===== src/rtl/fdma_pkg.sv =====
// Shared types and constants for the FDMA read/write arbiter slice.
package fdma_pkg;

    localparam int unsigned NUM_WCH = 4;
    localparam int unsigned RD_BIT  = 4;
    localparam int unsigned GRANT_W = NUM_WCH + 1;
    localparam int unsigned SIZE_W  = 16;

    typedef enum logic [1:0] {
        IDLE = 2'd0,
        REQ  = 2'd1,
        XFER = 2'd2
    } state_e;

    // Index of the set bit of a one-hot write-channel vector (0 when empty).
    function automatic logic [1:0] onehot_idx(input logic [NUM_WCH-1:0] oh);
        logic [1:0] idx;
        idx = 2'd0;
        for (int i = 0; i < NUM_WCH; i++) begin
            if (oh[i]) begin
                idx = 2'(i);
            end
        end
        return idx;
    endfunction

endpackage


===== src/rtl/fdma_rr_pick.sv =====
// Combinational 4-way round-robin picker: first requester at or after ptr_i.
module fdma_rr_pick
    import fdma_pkg::*;
(
    input  logic [NUM_WCH-1:0] req_i,
    input  logic [1:0]         ptr_i,
    output logic [NUM_WCH-1:0] gnt_o,
    output logic               valid_o
);

    logic [1:0] idx;

    // Scan requests starting at the pointer, wrapping modulo 4.
    always_comb begin
        gnt_o   = '0;
        valid_o = 1'b0;
        idx     = 2'd0;
        for (int i = 0; i < NUM_WCH; i++) begin
            idx = ptr_i + 2'(i);
            if (!valid_o && req_i[idx]) begin
                gnt_o[idx] = 1'b1;
                valid_o    = 1'b1;
            end
        end
    end

endmodule


===== src/rtl/fdma_rw_arbiter.sv =====
// Arbitrates one FDMA engine between four write channels and one display read.
module fdma_rw_arbiter
    import fdma_pkg::*;
#(
    parameter int unsigned AXI_DATA_WIDTH = 32,
    parameter int unsigned AXI_ADDR_WIDTH = 23,
    parameter int unsigned READ_MAX       = 4,
    parameter int unsigned ACK_TIMEOUT    = 1023
) (
    input  logic                               ui_clk,
    input  logic                               ui_rstn,
    input  logic [NUM_WCH-1:0]                 wareq_i,
    input  logic [NUM_WCH*AXI_ADDR_WIDTH-1:0]  waddr_i,
    input  logic [NUM_WCH*SIZE_W-1:0]          wsize_i,
    input  logic [NUM_WCH*AXI_DATA_WIDTH-1:0]  wdata_i,
    output logic [NUM_WCH-1:0]                 wbusy_o,
    output logic [NUM_WCH-1:0]                 wvalid_o,
    input  logic                               rareq_i,
    input  logic [AXI_ADDR_WIDTH-1:0]          raddr_i,
    input  logic [SIZE_W-1:0]                  rsize_i,
    output logic                               rbusy_o,
    output logic                               rvalid_o,
    output logic [AXI_DATA_WIDTH-1:0]          rdata_o,
    output logic [AXI_ADDR_WIDTH-1:0]          fdma_waddr,
    output logic [SIZE_W-1:0]                  fdma_wsize,
    output logic [AXI_DATA_WIDTH-1:0]          fdma_wdata,
    output logic                               fdma_wareq,
    input  logic                               fdma_wbusy,
    input  logic                               fdma_wvalid,
    output logic [AXI_ADDR_WIDTH-1:0]          fdma_raddr,
    output logic [SIZE_W-1:0]                  fdma_rsize,
    output logic                               fdma_rareq,
    input  logic                               fdma_rbusy,
    input  logic                               fdma_rvalid,
    input  logic [AXI_DATA_WIDTH-1:0]          fdma_rdata,
    output logic [GRANT_W-1:0]                 grant_o,
    output logic                               err_timeout_o
);

    localparam int unsigned STRK_W = $clog2(READ_MAX + 1);
    localparam int unsigned WDOG_W = $clog2(ACK_TIMEOUT + 1);
    localparam logic [GRANT_W-1:0] RD_GRANT = GRANT_W'(1) << RD_BIT;

    state_e              state_q;
    logic [GRANT_W-1:0]  grant_q;
    logic                wareq_q;
    logic                rareq_q;
    logic [1:0]          rr_ptr_q;
    logic [STRK_W-1:0]   streak_q;
    logic [WDOG_W-1:0]   wdog_q;
    logic                err_q;

    logic [NUM_WCH-1:0]  pick_gnt;
    logic                pick_valid;
    logic                write_pending;
    logic                read_wins;
    logic                eng_busy;

    fdma_rr_pick u_pick (
        .req_i   (wareq_i),
        .ptr_i   (rr_ptr_q),
        .gnt_o   (pick_gnt),
        .valid_o (pick_valid)
    );

    // Read priority, bounded by the streak counter only while a write waits.
    always_comb begin
        write_pending = |wareq_i;
        read_wins     = rareq_i && ((streak_q < STRK_W'(READ_MAX)) || !write_pending);
        eng_busy      = grant_q[RD_BIT] ? fdma_rbusy : fdma_wbusy;
    end

    // Burst sequencer: arbitration, engine request, watchdog and transfer hold.
    always_ff @(posedge ui_clk or negedge ui_rstn) begin
        if (!ui_rstn) begin
            state_q  <= IDLE;
            grant_q  <= '0;
            wareq_q  <= 1'b0;
            rareq_q  <= 1'b0;
            rr_ptr_q <= 2'd0;
            streak_q <= '0;
            wdog_q   <= '0;
            err_q    <= 1'b0;
        end else begin
            case (state_q)
                IDLE: begin
                    if (read_wins) begin
                        state_q <= REQ;
                        grant_q <= RD_GRANT;
                        rareq_q <= 1'b1;
                        wdog_q  <= WDOG_W'(1);
                        if (streak_q != STRK_W'(READ_MAX)) begin
                            streak_q <= streak_q + STRK_W'(1);
                        end
                    end else if (pick_valid) begin
                        state_q  <= REQ;
                        grant_q  <= {1'b0, pick_gnt};
                        wareq_q  <= 1'b1;
                        wdog_q   <= WDOG_W'(1);
                        streak_q <= '0;
                        rr_ptr_q <= onehot_idx(pick_gnt) + 2'd1;
                    end
                end
                REQ: begin
                    if (eng_busy) begin
                        state_q <= XFER;
                        wareq_q <= 1'b0;
                        rareq_q <= 1'b0;
                    end else if (wdog_q == WDOG_W'(ACK_TIMEOUT)) begin
                        state_q <= IDLE;
                        grant_q <= '0;
                        wareq_q <= 1'b0;
                        rareq_q <= 1'b0;
                        err_q   <= 1'b1;
                    end else begin
                        wdog_q <= wdog_q + WDOG_W'(1);
                    end
                end
                XFER: begin
                    if (!eng_busy) begin
                        state_q <= IDLE;
                        grant_q <= '0;
                    end
                end
                default: begin
                    state_q <= IDLE;
                    grant_q <= '0;
                    wareq_q <= 1'b0;
                    rareq_q <= 1'b0;
                end
            endcase
        end
    end

    // Payload mux and status routing driven from the registered grant.
    always_comb begin
        fdma_waddr = '0;
        fdma_wsize = '0;
        fdma_wdata = '0;
        for (int k = 0; k < NUM_WCH; k++) begin
            if (grant_q[k]) begin
                fdma_waddr = waddr_i[k*AXI_ADDR_WIDTH +: AXI_ADDR_WIDTH];
                fdma_wsize = wsize_i[k*SIZE_W +: SIZE_W];
                fdma_wdata = wdata_i[k*AXI_DATA_WIDTH +: AXI_DATA_WIDTH];
            end
        end
        wbusy_o    = grant_q[NUM_WCH-1:0] & {NUM_WCH{fdma_wbusy}};
        wvalid_o   = grant_q[NUM_WCH-1:0] & {NUM_WCH{fdma_wvalid}};
        rbusy_o    = grant_q[RD_BIT] & fdma_rbusy;
        rvalid_o   = grant_q[RD_BIT] & fdma_rvalid;
        rdata_o    = fdma_rdata;
        fdma_raddr = raddr_i;
        fdma_rsize = rsize_i;
    end

    assign grant_o       = grant_q;
    assign fdma_wareq    = wareq_q;
    assign fdma_rareq    = rareq_q;
    assign err_timeout_o = err_q;

endmodule


===== config.mk =====
export PLATFORM = ihp-sg13g2
export DESIGN_NAME = fdma_rw_arbiter
export DESIGN_NICKNAME = d
export VERILOG_FILES = /design/src/rtl/fdma_pkg.sv /design/src/rtl/fdma_rr_pick.sv /design/src/rtl/fdma_rw_arbiter.sv
export SDC_FILE = /design/constraint.sdc
export NUM_CORES = 1
export LEC_CHECK = 0
export ABC_AREA = 1
export ABC_CLOCK_PERIOD_IN_PS = 1600
export BUFFER_PORTS_ARGS = -buffer_cell sg13g2_buf_4
export CORE_ASPECT_RATIO = 1.2
export CORE_UTILIZATION = 35
export CTS_BUF_LIST = sg13g2_buf_2 sg13g2_buf_4 sg13g2_buf_8
export DETAILED_ROUTE_END_ITERATION = 12
export PLACE_DENSITY_LB_ADDON = 0.15
export SLEW_MARGIN = 20
export SYNTH_ARGS = -nofsm -noshare
export SYNTH_HDL_FRONTEND = slang
export SYNTH_SLANG_ARGS = --single-unit

===== constraint.sdc =====
create_clock -name ui_clk -period 1.6 [get_ports ui_clk]
set_clock_uncertainty 0.1 [all_clocks]
set_input_delay 0 -clock ui_clk [delete_from_list [all_inputs] [get_ports ui_clk]]
set_output_delay 0 -clock ui_clk [all_outputs]
set_load 0.05 [all_outputs]

===== ihp-sg13g2_excerpts/config.mk =====
# Excerpt of ihp-sg13g2/config.mk
# A value set with ?= is a default, which the design's own settings replace.
export DONT_USE_CELLS += \
sg13g2_lgcp_1 \
sg13g2_sighold \
sg13g2_slgcp_1 \
sg13g2_dfrbp_2
export CORE_MARGIN ?= 17.5
export PLACE_DENSITY ?= 0.65
export MIN_ROUTING_LAYER    ?= Metal2
export MAX_ROUTING_LAYER    ?= Metal5

===== ihp-sg13g2_excerpts/tech.lef =====
# Excerpt of ihp-sg13g2/lef/sg13g2_tech.lef
LAYER Metal1
  TYPE ROUTING ;
  DIRECTION HORIZONTAL ;
  PITCH 0.42 ;
  WIDTH 0.16 ;
END Metal1
LAYER Metal2
  TYPE ROUTING ;
  DIRECTION VERTICAL ;
  PITCH 0.48 ;
  WIDTH 0.20 ;
END Metal2
LAYER Metal3
  TYPE ROUTING ;
  DIRECTION HORIZONTAL ;
  PITCH 0.42 ;
  WIDTH 0.20 ;
END Metal3
LAYER Metal4
  TYPE ROUTING ;
  DIRECTION VERTICAL ;
  PITCH 0.48 ;
  WIDTH 0.20 ;
END Metal4
LAYER Metal5
  TYPE ROUTING ;
  DIRECTION HORIZONTAL ;
  PITCH 0.42 ;
  WIDTH 0.20 ;
END Metal5
# Excerpt of ihp-sg13g2/lef/sg13g2_stdcell.lef
SITE CoreSite
  CLASS CORE ;
  SIZE 0.48 BY 3.78 ;
END CoreSite

===== ihp-sg13g2_excerpts/setRC.tcl =====
# Excerpt of ihp-sg13g2/setRC.tcl
# kohm/um and pF/um, for estimates until the routed wires are extracted.
set_layer_rc -layer Metal2 -resistance 2.53519E-03 -capacitance 1.69121E-04
set_layer_rc -layer Metal3 -resistance 1.54329E-03 -capacitance 1.82832E-04
set_layer_rc -layer Metal4 -resistance 6.31424E-04 -capacitance 1.66454E-04
set_layer_rc -layer Metal5 -resistance 6.84051E-04 -capacitance 8.57431E-05
set_wire_rc -signal -resistance 2.07259E-03 -capacitance 1.73072E-04
set_wire_rc -clock -resistance 2.48603E-03 -capacitance 1.44812E-04

===== ihp-sg13g2_excerpts/cells.lib =====
/* Excerpt of the cell library that the flow read, with its values unchanged. It holds, for a
   selection of cell families, the type with the most total area after synthesis of run 1. It also
   covers part of the worst setup path after synthesis of run 1. Some of that path's arcs have their
   delay table, with only the index points near the path's slews and loads. Of an arc's conditions,
   only those that set its delay on the path are kept. Everything else is left out. */
/* ihp-sg13g2/lib/sg13g2_stdcell_typ_1p20V_25C.lib */
library (sg13g2_stdcell_typ_1p20V_25C) {
  delay_model : table_lookup;
  capacitive_load_unit (1,pf);
  leakage_power_unit : "1pW";
  time_unit : "1ns";
  voltage_unit : "1V";
  nom_temperature : 25;
  nom_voltage : 1.2;
  operating_conditions (sg13g2_stdcell_typ_1p20V_25C) {
    process : 1;
    temperature : 25;
    voltage : 1.2;
  }
  lu_table_template (TIMING_DELAY_7x7ds1) {
    variable_1 : input_net_transition;
    variable_2 : total_output_net_capacitance;
  }
  cell (sg13g2_a21o_1) {
    area : 12.7008;
    cell_leakage_power : 158.296;
    pin (X) {
      direction : "output";
      function : "((A1*A2)+B1)";
      max_capacitance : 0.3;
    }
    pin (A1) {
      direction : "input";
      capacitance : 0.00271758;
      rise_capacitance : 0.00270998;
      fall_capacitance : 0.00272519;
    }
    pin (A2) {
      direction : "input";
      capacitance : 0.00280734;
      rise_capacitance : 0.00285139;
      fall_capacitance : 0.00276328;
    }
    pin (B1) {
      direction : "input";
      capacitance : 0.00263163;
      rise_capacitance : 0.00269596;
      fall_capacitance : 0.00256731;
    }
  }
  cell (sg13g2_a21oi_1) {
    area : 9.072;
    pin (Y) {
      direction : "output";
      function : "!((A1*A2)+B1)";
      max_capacitance : 0.3;
      timing () {
        related_pin : "B1";
        timing_sense : negative_unate;
        timing_type : combinational;
        when : "(A1 * !A2)";
        cell_rise (TIMING_DELAY_7x7ds1) {
          index_1 ("0.0966, 0.174");
          index_2 ("0.001, 0.0234, 0.039");
          values ( \
            "0.0714742, 0.213119, 0.303945", \
            "0.0880628, 0.246723, 0.338496" \
          );
        }
      }
    }
    pin (A1) {
      direction : "input";
      capacitance : 0.00301392;
      rise_capacitance : 0.00298592;
      fall_capacitance : 0.00304192;
    }
    pin (A2) {
      direction : "input";
      capacitance : 0.00304949;
      rise_capacitance : 0.00309582;
      fall_capacitance : 0.00300316;
    }
    pin (B1) {
      direction : "input";
      capacitance : 0.00287829;
      rise_capacitance : 0.0029488;
      fall_capacitance : 0.00280779;
    }
  }
  cell (sg13g2_buf_1) {
    area : 7.2576;
    pin (X) {
      direction : "output";
      function : "A";
      max_capacitance : 0.3;
      timing () {
        related_pin : "A";
        timing_sense : positive_unate;
        timing_type : combinational;
        cell_fall (TIMING_DELAY_7x7ds1) {
          index_1 ("0.0186, 0.0966, 0.174");
          index_2 ("0.001, 0.0234");
          values ( \
            "0.0526983, 0.107891", \
            "0.0854813, 0.142136", \
            "0.105421, 0.163464" \
          );
        }
      }
    }
    pin (A) {
      direction : "input";
      capacitance : 0.00226339;
      rise_capacitance : 0.00229273;
      fall_capacitance : 0.00223405;
    }
  }
  cell (sg13g2_dfrbpq_1) {
    area : 48.9888;
    cell_leakage_power : 510.516;
    pin (Q) {
      direction : "output";
      function : "IQ";
      max_capacitance : 0.3;
    }
    pin (CLK) {
      direction : "input";
      capacitance : 0.00276968;
      rise_capacitance : 0.00296935;
      fall_capacitance : 0.00253673;
    }
    pin (D) {
      direction : "input";
      capacitance : 0.00141962;
      rise_capacitance : 0.00140953;
      fall_capacitance : 0.00142972;
    }
    pin (RESET_B) {
      direction : "input";
      capacitance : 0.00508666;
      rise_capacitance : 0.00509659;
      fall_capacitance : 0.00507838;
    }
    ff (IQ,IQN) {
      clear : "RESET_B'";
      clocked_on : "CLK";
      next_state : "D";
    }
  }
  cell (sg13g2_inv_1) {
    area : 5.4432;
    pin (Y) {
      direction : "output";
      function : "!(A)";
      max_capacitance : 0.3;
      timing () {
        related_pin : "A";
        timing_sense : negative_unate;
        timing_type : combinational;
        cell_fall (TIMING_DELAY_7x7ds1) {
          index_1 ("0.0186, 0.0966");
          index_2 ("0.039, 0.0648");
          values ( \
            "0.106608, 0.163526", \
            "0.155482, 0.21366" \
          );
        }
      }
    }
    pin (A) {
      direction : "input";
      capacitance : 0.00286745;
      rise_capacitance : 0.0029192;
      fall_capacitance : 0.00281571;
    }
  }
  cell (sg13g2_nand2_1) {
    area : 7.2576;
    cell_leakage_power : 81.2456;
    pin (Y) {
      direction : "output";
      function : "!(A*B)";
      max_capacitance : 0.3;
      timing () {
        related_pin : "B";
        timing_sense : negative_unate;
        timing_type : combinational;
        cell_rise (TIMING_DELAY_7x7ds1) {
          index_1 ("0.174, 0.3294");
          index_2 ("0.001, 0.0234");
          values ( \
            "0.0659379, 0.1681", \
            "0.0840519, 0.222351" \
          );
        }
      }
    }
    pin (A) {
      direction : "input";
      capacitance : 0.00288593;
      rise_capacitance : 0.00292764;
      fall_capacitance : 0.00284422;
    }
    pin (B) {
      direction : "input";
      capacitance : 0.00297812;
      rise_capacitance : 0.00309603;
      fall_capacitance : 0.0028602;
    }
  }
  cell (sg13g2_nor3_1) {
    area : 9.072;
    pin (Y) {
      direction : "output";
      function : "!(A+B+C)";
      max_capacitance : 0.3;
      timing () {
        related_pin : "B";
        timing_sense : negative_unate;
        timing_type : combinational;
        cell_rise (TIMING_DELAY_7x7ds1) {
          index_1 ("0.0186, 0.0966");
          index_2 ("0.001, 0.0234");
          values ( \
            "0.0713288, 0.270165", \
            "0.0964829, 0.298894" \
          );
        }
      }
    }
    pin (A) {
      direction : "input";
      capacitance : 0.00301098;
      rise_capacitance : 0.00297013;
      fall_capacitance : 0.00305182;
    }
    pin (B) {
      direction : "input";
      capacitance : 0.00302226;
      rise_capacitance : 0.00301265;
      fall_capacitance : 0.00303188;
    }
    pin (C) {
      direction : "input";
      capacitance : 0.00289876;
      rise_capacitance : 0.00297618;
      fall_capacitance : 0.00282134;
    }
  }
}

## Word level (Yosys, flattened, before mapping)

Index checks and enable logic that the tools add are counted.

| cells by class | value |
|---|---|
| eq/ne operators | 14 |
| multiplexer cells | 70 |
| magnitude comparators | 9 |
| reductions and logical operators | 25 |
| bitwise operators | 10 |
| $add $sub $neg | 6 |

Operators with widths:

| cell | count |
|---|---|
| 2-to-1 mux 32 bit | 4 |
| 2-to-1 mux 23 bit | 4 |
| 2-to-1 mux 16 bit | 4 |
| 2-to-1 mux 10 bit | 4 |
| 2-to-1 mux 5 bit | 5 |
| 2-to-1 mux 2 bit | 10 |
| one-hot mux 10 bit (2 select lines) | 1 |
| 2-to-1 mux 1 bit | 19 |
| 2-to-1 mux 4 bit | 4 |
| one-hot mux 5 bit (3 select lines) | 1 |
| AND reduction 3 bit | 5 |
| != test 2 bit, second input constant | 7 |
| less-than comparator 2 x 3 -> 1 bit, second input constant | 4 |
| OR 4 bit | 3 |
| AND reduction 4 bit | 3 |
| adder 10 x 1 -> 10 bit, second input constant | 1 |
| equality test 10 bit, second input constant | 1 |
| 2-to-1 mux 3 bit | 3 |
| != test 3 bit, second input constant | 3 |
| AND 4 bit | 2 |
| binary-select mux 1 bit (select 2 bit) | 4 |
| demux 1 bit (select 2 bit) | 4 |
| >= comparator 2 x 1 -> 1 bit, second input constant | 4 |
| logical AND 1 bit | 8 |
| 16 further kinds | 26 |

| storage, ports and cells | value |
|---|---|
| word-level logic and storage cells | 142 |
| input port bits | 366 |
| register bits | 25 |
| output and inout bits | 160 |

## Logic depth before layout (Yosys ltp)

Gate-level depths: netlist of run 1.

| logic depth | value |
|---|---|
| word-level depth | 19 |
| gate-level depth with buffers | 13 |
| mapped depth without buffers | 12 |

## By module

A second synthesis of run 1 with hierarchy kept.

| unflattened totals | value |
|---|---|
| cells, all modules | 807 |
| area total of the unflattened synthesis | 7772.0 um^2 |

By module, submodules not included:

| module | seq. area each (um^2) | instances | area an instance (um^2) | cells each |
|---|---|---|---|---|
| fdma_rw_arbiter | 1224.7 | 1 | 7113.4 | 731 |
| fdma_rr_pick | 0.0 | 1 | 658.6 | 76 |

## Least setup slack after synthesis of run 1

Ideal clock, no wire load.

| timing path | value |
|---|---|
| path type | reg-to-reg |
| start | reg grant_q[4], in the netlist grant_o[4] |
| end | reg wareq_q, in the netlist fdma_wareq |
| clock period less this slack | 1.501 ns |
| library setup time | 0.122 ns |
| slack | 0.099 ns |
| cell stages (with the launch flop) | 11 |
| buffers on the path | 1 |
| required time | 1.378 ns |
| data arrival time | 1.279 ns |
| cells stage by stage | dfrbpq_1 > nand2_1 > inv_1 > a21oi_1 > nor2_1 > nor3_1 > nand3_1 > buf_1 > nand2_1 > nand2_1 > nand2_1 |

| between the ends | value |
|---|---|
| word-level cells in the longest chain between the ends | 3 |
| elaborated cells on any way between the ends | 5 |
| those cells by class | 1 x eq/ne; 3 x mux; 1 x reduce/logical |

RTL lines:

| what | RTL line | RTL |
|---|---|---|
| start, declared | fdma_rw_arbiter.sv:45 | `logic [GRANT_W-1:0] grant_q;` |
| start signal, assigned | fdma_rw_arbiter.sv:97 | `grant_q <= {1'b0, pick_gnt};` |
| 2-to-1 mux 1 bit (*) | fdma_rw_arbiter.sv:70 | `eng_busy = grant_q[RD_BIT] ? fdma_rbusy : fdma_wbusy;` |
| != test 3 bit (no line) or 2-to-1 mux 1 bit (tied branches) | -- |  |
| AND reduction 4 bit (no line) or one-hot mux 1 bit (3 select lines) (tied branches) | -- |  |
| end signal, assigned | fdma_rw_arbiter.sv:78 | `wareq_q <= 1'b0;` |
| end signal, assigned | fdma_rw_arbiter.sv:98 | `wareq_q <= 1'b1;` |
| end signal, assigned | fdma_rw_arbiter.sv:107 | `wareq_q <= 1'b0;` |
| end, declared | fdma_rw_arbiter.sv:46 | `logic wareq_q;` |

Every way passes the cells marked *; elsewhere a longest branch is shown, timed or not.
A chain may end at the register's enable or synchronous reset.

## Worst setup path in the final report of run 1

| timing path | value |
|---|---|
| start | reg grant_q[1], in the netlist grant_o[1] |
| end | out fdma_wsize[13] |

| between the ends | value |
|---|---|
| word-level cells in the longest chain between the ends | 3 |

RTL lines:

| what | RTL line | RTL |
|---|---|---|
| 2-to-1 mux 16 bit (3 in series) | fdma_rw_arbiter.sv:141 | `if (grant_q[k]) begin` |
| end, declared | fdma_rw_arbiter.sv:25 | `output logic [SIZE_W-1:0] fdma_wsize,` |

No other way between the ends.

## The excerpt's cells in the synthesized netlist of run 1

Cells by type:

| cell type | count | area (um^2) |
|---|---|---|
| nand2_1 | 216 | 1567.6 |
| dfrbpq_1 | 25 | 1224.7 |
| a21o_1 | 71 | 901.8 |
| buf_1 | 122 | 885.4 |
| a21oi_1 | 79 | 716.7 |
| inv_1 | 104 | 566.1 |
| nor3_1 | 4 | 36.3 |
| types not in the excerpt (15) | 161 | 1619.4 |
| all cells | 782 | 7518.0 |

## Slew, load and delay along the worst setup path after synthesis of run 1

Ideal clock, no wire load.

| launch | value |
|---|---|
| path type | reg-to-reg |
| launch clock arrival | 0.0000 ns |

Arcs:

| cell type | timing arc | edge in and out | input slew (ns) | load (pF) | cell delay (ns) |
|---|---|---|---|---|---|
| dfrbpq_1 | CLK to Q | rise to fall | 0.0000 | 0.0614 | 0.2843 |
| nand2_1 | B to Y | fall to rise | 0.1918 | 0.0029 | 0.0771 |
| inv_1 | A to Y | rise to fall | 0.0570 | 0.0528 | 0.1615 |
| a21oi_1 | B1 to Y | fall to rise | 0.1661 | 0.0121 | 0.1640 |
| nor2_1 | B to Y | rise to fall | 0.1443 | 0.0061 | 0.0708 |
| nor3_1 | B to Y | fall to rise | 0.0492 | 0.0122 | 0.1808 |
| nand3_1 | C to Y | rise to fall | 0.1893 | 0.0022 | 0.1106 |
| buf_1 | A to X | fall to fall | 0.0579 | 0.0184 | 0.1126 |
| nand2_1 | A to Y | fall to rise | 0.0656 | 0.0029 | 0.0420 |
| nand2_1 | A to Y | rise to fall | 0.0320 | 0.0028 | 0.0421 |
| nand2_1 | A to Y | fall to rise | 0.0536 | 0.0014 | 0.0335 |

| at the end point | value |
|---|---|
| data arrival time | 1.2793 ns |
| required time | 1.3784 ns |
| slack | 0.0991 ns |

==> metrics.json, run 1 <==
{
  "worst_setup_path": {
    "cp_max_fo": 8,
    "critical-path-top-cell-by-count": "buf_2",
    "critPathMaxStageDelay_ps": 240,
    "critPathKind": "flip-flop to primary output",
    "ff2ff_setup_slack_ps": 190,
    "start_kind": "flip-flop",
    "worstPathArrival_ps": 1380,
    "worstSetupEndpointType": "primary output",
    "critical_path_required_ps": 1500,
    "critPathSlowestCell": "dfrbpq_1",
    "worstPathCellList": "buf_2, buf_2, buf_1, nand2_1, a21o_1, a22oi_1, buf_4"
  },
  "global_route": {
    "grt.overflow.total": 0,
    "initial_antenna_violation_count": 0,
    "vias_in_the_first_global_route": 6646,
    "grt_start_max_net_pins": 9,
    "global_route_total_usage_across_every_layer_pct": 15.7,
    "grt_pass1_wl_mm": 55.9
  },
  "logic_synthesis": {
    "synth_area_leader_cell": "nand2_1",
    "synth_warnings": 1,
    "syn_area_per_cell_sq_um": 9.62,
    "postSynthNetCount": 1148,
    "post_synth_num_cell_types": 22,
    "seq_area_frac_synth_pct": 16.3,
    "synth_top_area_share_pct": 20.9,
    "synth.cell_area_sq_um": 7520,
    "ys_dominant_reg_cell": "dfrbpq_1",
    "synthTopCellsByArea": "nand2_1 21%, dfrbpq_1 16%, a21o_1 12%",
    "yosysMostFrequentCell": "nand2_1",
    "postSynthRegisterBits": 25,
    "ys_top_cells_by_count": "216 x nand2_1, 122 x buf_1, 104 x inv_1",
    "syn-instance-count": 782
  },
  "pwr": {
    "worst_ir_drop_vdd_uv": 14500,
    "post-layout-total-power_w": 0.0114,
    "leakage_power_figure_nw": 566,
    "p_per_area_nw_per_um2": 803
  },
  "sta": {
    "post-route-min-period_ps": 1480,
    "report.final.hold_viol_count": 0,
    "tightest_slew_ps": 279,
    "maxSlewViolCount": 0,
    "max_fanout_violation_count": 0,
    "achievable-frequency_mhz": 677,
    "rsz0062_at_grt": "no",
    "timing.slew.headroom_pct": 88.9,
    "period_share_pct": 92.3,
    "holdWs_ps": 58.7,
    "final-setup-viol-count": 0,
    "setup_total_negative_slack_ps": 0
  },
  "floorplan": {
    "die_h_microns": 196,
    "fp.dieArea_sq_um": 33000,
    "die_x_microns": 169,
    "effective_utilization_at_floorplan_pct": 35.5,
    "fp-row-count": 42,
    "floorplan.io_pins": 526,
    "n_tap_cell": 0,
    "core_sq_um": 21200
  },
  "route": {
    "drt_iter0_drc": 361,
    "drt-vias-per-instance": 5.59,
    "vias": 6773,
    "wl_mm": 40.1,
    "drtPass1Iterations": 5,
    "avgRoutedWirePerCell_microns": 33.1,
    "drc": 0,
    "route.antenna.remaining_nets": 0
  },
  "placement": {
    "placed_cells": 1128,
    "io_buffers": 383,
    "post-dp-hpwl_mm": 30.9,
    "place.gp.congestion": 0.591
  },
  "layout": {
    "finalNetCount": 1577,
    "final_layout_size_suffix_gt1_share_pct": 34.7,
    "stdcell_count": 1212,
    "final_core_util_pct": 67.2,
    "syn2layout_area_growth_pct": 89.3,
    "n_antenna_cell": 0
  },
  "clock_tree": {
    "cts.sinks": 25,
    "cts_buffer_depth": 2,
    "count_of_h_tree_levels_built_during_cts": 2,
    "worst_skew_pair.late_latency_ps": 150,
    "tritoncts": "built",
    "cts_root_buf": "buf_8",
    "clk_pin_slew_worst_paths_ps": 30,
    "cts_inserted_buffers": 5
  },
  "outcome": {
    "outcome": "complete, no violations"
  },
  "job": {
    "max_cap_viol_count": 0
  },
  "hold_path": {
    "min_path_type": "input pin to flip-flop"
  }
}
logic make-up (layout without fill, tap and decap cells):
kind of cell | Yosys count | count (layout) | synth area share [%]
DFF | 25 | 25 | 16.3
and+or+nand+nor | 284 | 284 | 29.0
xor gates and xnor gates | 4 | 4 | 0.772
AOI/OAI and AO/OA | 239 | 239 | 33.9
buffers and inverters | 230 | 660 | 20.0
per-stage QoR:
step,cell area (sq um),worst slack [ps]
finish,14200,123
global route,14200,0.114
CTS,14200,92.3
detailed placement,12900,144
global placement,12900,197
floorplan,7520,99.1
report_power, final:
group          switching (W)  internal, W  total, W
Sequential          0.000148      0.00111   0.00126
Clock               0.000159     0.000236  0.000396
Combinational        0.00620      0.00358   0.00977
Total                0.00650      0.00493    0.0114
state kept, by name (all words and copies together), names as in the netlist:
name / flops
rr_ptr_q: 2
streak_q: 3
state_q: 2
fdma_rareq: 1
grant_o: 5
fdma_wareq: 1
wdog_q: 10
err_timeout_o: 1
area by class of cell:
type,instances,area [sq um]
fill,1154,6950
multi-input combinational,527,4800
clock inverter,3,16.3
inverter,105,573
sequential,25,1220
timing repair buffer,547,7510
clock buffer,5,118
path summary, 6_finish.rpt:
kind,to,startpoint,cells past startpoint
worst max-delay path,fdma_wsize[13],grant_o[1],7
worst min-delay path,state_q[1],fdma_wbusy,3
min in group asynchronous,wdog_q[1],ui_rstn,2
max in group asynchronous,grant_o[2],ui_rstn,4
worst min register to register,err_timeout_o,err_timeout_o,1
worst max register to register,fdma_rareq,wdog_q[0],11
worst max-delay path, delay by kind of cell, from the launching register on:
kind,cells,cell delay [ps]
compound gates,2,240
simple gates,1,90
flops,1,240
buf+inv,4,640
routing by layer:
metal   wire length (microns)  up-vias  track usage [%]
Metal1                      -     3350                -
Metal2                  19600     3139             37.2
Metal3                  17900      276             24.7
Metal4                   2580        8             2.05
Metal5                    131        -            0.215
placed cells by master (no fill, tap or decap):
master / n
xnor2_1: 4
and3_1: 1
nand3b_1: 1
nor2_2: 5
nand2_1: 216
a21oi_1: 79
inv_2: 1
nand2b_1: 6
buf_1: 73
a22oi_1: 71
nand3_1: 19
nor3_1: 4
buf_8: 9
o21ai_1: 18
inv_1: 107
dlygate4sd3_1: 72
buf_4: 385
dfrbpq_1: 25
buf_2: 13
nor2b_1: 5
nand2_2: 6
a21o_1: 71
nor2_1: 20
nor3_2: 1
what timing repair did:
| item | in CTS | in global routing |
|---|---|---|
| endpoints found under the setup margin | 0 | 8 |
| hold buffers | 72 | 0 |
| resized for setup | 0 | 2 |
| setup buffers | 0 | 4 |
| hold endpoints to repair | 76 | 0 |
Power figures use the tool's default switching activity.
==> run 2, diff against run 1 <==
PLACE_DENSITY = 0.74   (was default)
PLACE_DENSITY_LB_ADDON = default   (was 0.15)
==> run 2 against run 1 <==
Via count is essentially flat. Sequential share of layout area is essentially flat. Flip-flop and latch count is the same. Global-route usage grew 0.16 points. First-iteration DRC count grew 14%. Die area is the same. Wire length grew 1.8%. Sequential power is essentially flat. Maximum frequency shrank 1.0%. Setup slack lost 15 ps. Count of clock-buffer cells in the layout is the same. Clock power shrank 2%.
==> metrics.json, run 2 (synthesized netlist as in run 1, its figures left out) <==
{
  "route": {
    "avgRoutedWirePerCell": {"value": 33.6, "unit": "microns", "change": "was 33.1 microns"},
    "drc": {"value": 0, "change": "unchanged"},
    "route.antenna.remaining_nets": {"value": 0, "change": "unchanged"},
    "vias": {"value": 6769, "change": "was 6773"},
    "drt-vias-per-instance": {"value": 5.56, "change": "was 5.59"},
    "drtPass1Iterations": {"value": 4, "change": "was 5"},
    "wl": {"value": 40.9, "unit": "mm", "change": "was 40.1 mm"},
    "drt_iter0_drc": {"value": 410, "change": "was 361"}
  },
  "pwr": {
    "p_per_area": {"value": 805, "unit": "nW/um^2", "change": "was 803 nW/um^2"},
    "leakage_power_figure": {"value": 565, "unit": "nW", "change": "was 566 nW"},
    "p_sw_share": {"value": 57.2, "unit": "%", "change": "was 56.9%"},
    "net-switching-power": {"value": 0.00656, "unit": "W", "change": "was 0.00650 W"},
    "worst_ir_drop_vdd": {"value": 18800, "unit": "uV", "change": "was 14500 uV"},
    "post-layout-total-power": {"value": 0.0115, "unit": "W", "change": "was 0.0114 W"},
    "comb_power_share": {"value": 85.7, "unit": "%", "change": "was 85.5%"},
    "internal-power": {"value": 0.00491, "unit": "W", "change": "was 0.00493 W"},
    "clock_power_share": {"value": 3.4, "unit": "%", "change": "was 3.5%"},
    "seq_power_share": {"value": 10.9, "unit": "%", "change": "was 11.0%"}
  },
  "sta": {
    "rsz0062_at_grt": {"value": "no", "change": "unchanged"},
    "post-route-min-period": {"value": 1490, "unit": "ps", "change": "was 1480 ps"},
    "timing.slew.headroom": {"value": 89.0, "unit": "%", "change": "was 88.9%"},
    "report.final.hold_viol_count": {"value": 0, "change": "unchanged"},
    "achievable-frequency": {"value": 670, "unit": "MHz", "change": "was 677 MHz"},
    "setup_total_negative_slack": {"value": 0, "unit": "ps", "change": "unchanged"},
    "maxSlewViolCount": {"value": 0, "change": "unchanged"},
    "final-setup-viol-count": {"value": 0, "change": "unchanged"},
    "max_fanout_violation_count": {"value": 0, "change": "unchanged"},
    "period_share": {"value": 93.2, "unit": "%", "change": "was 92.3%"},
    "tightest_slew": {"value": 277, "unit": "ps", "change": "was 279 ps"}
  },
  "worst_setup_path": {
    "ff2ff_setup_slack": {"value": 110, "unit": "ps", "change": "was 190 ps"},
    "worstSetupEndpointType": {"value": "primary output", "change": "unchanged"},
    "r2r.worst_path.cells": {"value": 11, "change": "unchanged"},
    "worstPathArrival": {"value": 1390, "unit": "ps", "change": "was 1380 ps"},
    "start_kind": {"value": "flip-flop", "change": "unchanged"},
    "reg_to_reg_critical_path_endpoint": {"value": "wdog_q[5]", "change": "was fdma_rareq"},
    "worstSetupStartpoint": {"value": "grant_o[1]", "change": "unchanged"},
    "worst_setup_path_end": {"value": "fdma_waddr[0]", "change": "was fdma_wsize[13]"},
    "cp_max_fo": {"value": 8, "change": "unchanged"},
    "crit-reg2reg-launch": {"value": "wdog_q[0]", "change": "unchanged"},
    "critPathKind": {"value": "flip-flop to primary output", "change": "unchanged"},
    "critical_path_required": {"value": 1500, "unit": "ps", "change": "about the same"}
  },
  "layout": {
    "fillers": {"value": 1166, "change": "was 1154"},
    "syn2layout_area_growth": {"value": 89.6, "unit": "%", "change": "was 89.3%"},
    "n_antenna_cell": {"value": 0, "change": "unchanged"},
    "finalNetCount": {"value": 1582, "change": "was 1577"},
    "layout.cells.most_common": {"value": "buf_4", "change": "unchanged"},
    "final_layout_size_suffix_gt1_share": {"value": 34.4, "unit": "%", "change": "was 34.7%"},
    "registers.top_by_ff_count": {"value": "wdog_q", "change": "unchanged"},
    "area_taken_by_flip_flops_and_latches": {"value": 1220, "unit": "sq um", "change": "unchanged"},
    "final_core_util": {"value": 67.3, "unit": "%", "change": "was 67.2%"},
    "number_of_flip_flops_under_the_largest_register_name": {"value": 10, "change": "unchanged"},
    "mostFrequentLayoutCells": {"value": "386 x buf_4, 216 x nand2_1, 107 x inv_1", "change": "was 385 x buf_4, 216 x nand2_1, 107 x inv_1"},
    "multi_input_comb_area": {"value": 4800, "unit": "sq um", "change": "about the same"}
  },
  "floorplan": {
    "die_x": {"value": 169, "unit": "microns", "change": "unchanged"},
    "n_tap_cell": {"value": 0, "change": "unchanged"},
    "fp.dieArea": {"value": 33000, "unit": "sq um", "change": "unchanged"},
    "core": {"value": 21200, "unit": "sq um", "change": "unchanged"},
    "fp-row-count": {"value": 42, "change": "unchanged"},
    "die_h": {"value": 196, "unit": "microns", "change": "unchanged"},
    "effective_utilization_at_floorplan": {"value": 35.5, "unit": "%", "change": "unchanged"},
    "floorplan.io_pins": {"value": 526, "change": "unchanged"}
  },
  "clock_tree": {
    "cts_inserted_buffers": {"value": 5, "change": "unchanged"},
    "cts_root_buf": {"value": "buf_8", "change": "unchanged"},
    "cts.sinks": {"value": 25, "change": "unchanged"},
    "cts_buffer_depth": {"value": 2, "change": "unchanged"},
    "clk_pin_slew_worst_paths": {"value": 30, "unit": "ps", "change": "about the same"},
    "worst_skew_pair.late_latency": {"value": 140, "unit": "ps", "change": "was 150 ps"},
    "count_of_h_tree_levels_built_during_cts": {"value": 2, "change": "unchanged"},
    "tritoncts": {"value": "built", "change": "unchanged"}
  },
  "global_route": {
    "grt.overflow.total": {"value": 0, "change": "unchanged"},
    "global_route_total_usage_across_every_layer": {"value": 15.8, "unit": "%", "change": "was 15.7%"},
    "grt_start_max_net_pins": {"value": 9, "change": "unchanged"},
    "grt_pass1_wl": {"value": 56.0, "unit": "mm", "change": "was 55.9 mm"},
    "vias_in_the_first_global_route": {"value": 6435, "change": "was 6646"},
    "initial_antenna_violation_count": {"value": 0, "change": "unchanged"}
  },
  "hold_path": {
    "timing.hold.worst_path_depth": {"value": 4, "change": "was 3"},
    "min_path_type": {"value": "input pin to flip-flop", "change": "unchanged"},
    "hold_path_startpoint": {"value": "rareq_i", "change": "was fdma_wbusy"}
  },
  "job": {
    "max_cap_viol_count": {"value": 0, "change": "unchanged"}
  },
  "placement": {
    "post-dp-hpwl": {"value": 31.8, "unit": "mm", "change": "was 30.9 mm"},
    "place.gp.congestion": {"value": 0.618, "change": "was 0.591"},
    "io_buffers": {"value": 383, "change": "unchanged"}
  },
  "outcome": {
    "outcome": {"value": "complete, no violations", "change": "unchanged"}
  }
}
[run 2: power by group through the flow]
stage	Clock, W	Sequential (W)	Combinational (W)
6_report	0.000389	0.00126	0.00983
5_1_grt	0.000414	0.00128	0.0103
4_1_cts	0.000395	0.00126	0.00969
3_5_place_dp	0	0.00127	0.00939
3_3_place_gp	0	0.00126	0.00934
2_1_floorplan	0	0.00130	0.00579
[run 2: worst min-delay path by stage]
stage                          to  slack [ps]
floorplan           err_timeout_o          -3
global placement    fdma_raddr[3]        -100
detailed placement  fdma_raddr[3]        -100
CTS                    state_q[1]          70
global route            wdog_q[9]          70
finish                  wdog_q[9]          60
[run 2: timing repair]
action	in CTS	in global routing
setup buffers	0	1
setup endpoints to repair	0	28
hold buffers	72	0
hold endpoints to repair	75	0
resized for setup	0	5
[run 2: worst max-delay path, cell delays in order (launching register included)]
cell and delay (ps):
dfrbpq_1 230, buf_1 240, buf_1 220, nand2_1 110, a21o_1 140, a22oi_1 130
buf_4 180
[run 2: area by class of cell]
cell class	instances	area share, %
repair buffers	552	52.8
multi-input cells	527	33.7
flip-flops and latches	25	8.59
inverters	105	4.02
clock buffers	5	0.827
clock inverters	3	0.115
[run 2: metal layers]
metal | GRT usage, % | vias up | wire [microns]
Metal1 | - | 3358 | -
Metal2 | 37.5 | 3147 | 20000
Metal3 | 24.9 | 248 | 18200
Metal4 | 2.21 | 16 | 2520
Metal5 | 0.205 | - | 133
[run 2: stage by stage]
step	setup slack (ps)	instance area [sq um]	hold slack, ps	cells
2_1_floorplan	99.1	7520	-2.99	782
3_3_place_gp	182	12900	-99.8	1134
3_5_place_dp	141	12900	-99.8	1136
4_1_cts	83.3	14200	73.2	1216
5_1_grt	13.5	14300	71.8	1217
6_report	108	14300	57.8	1217
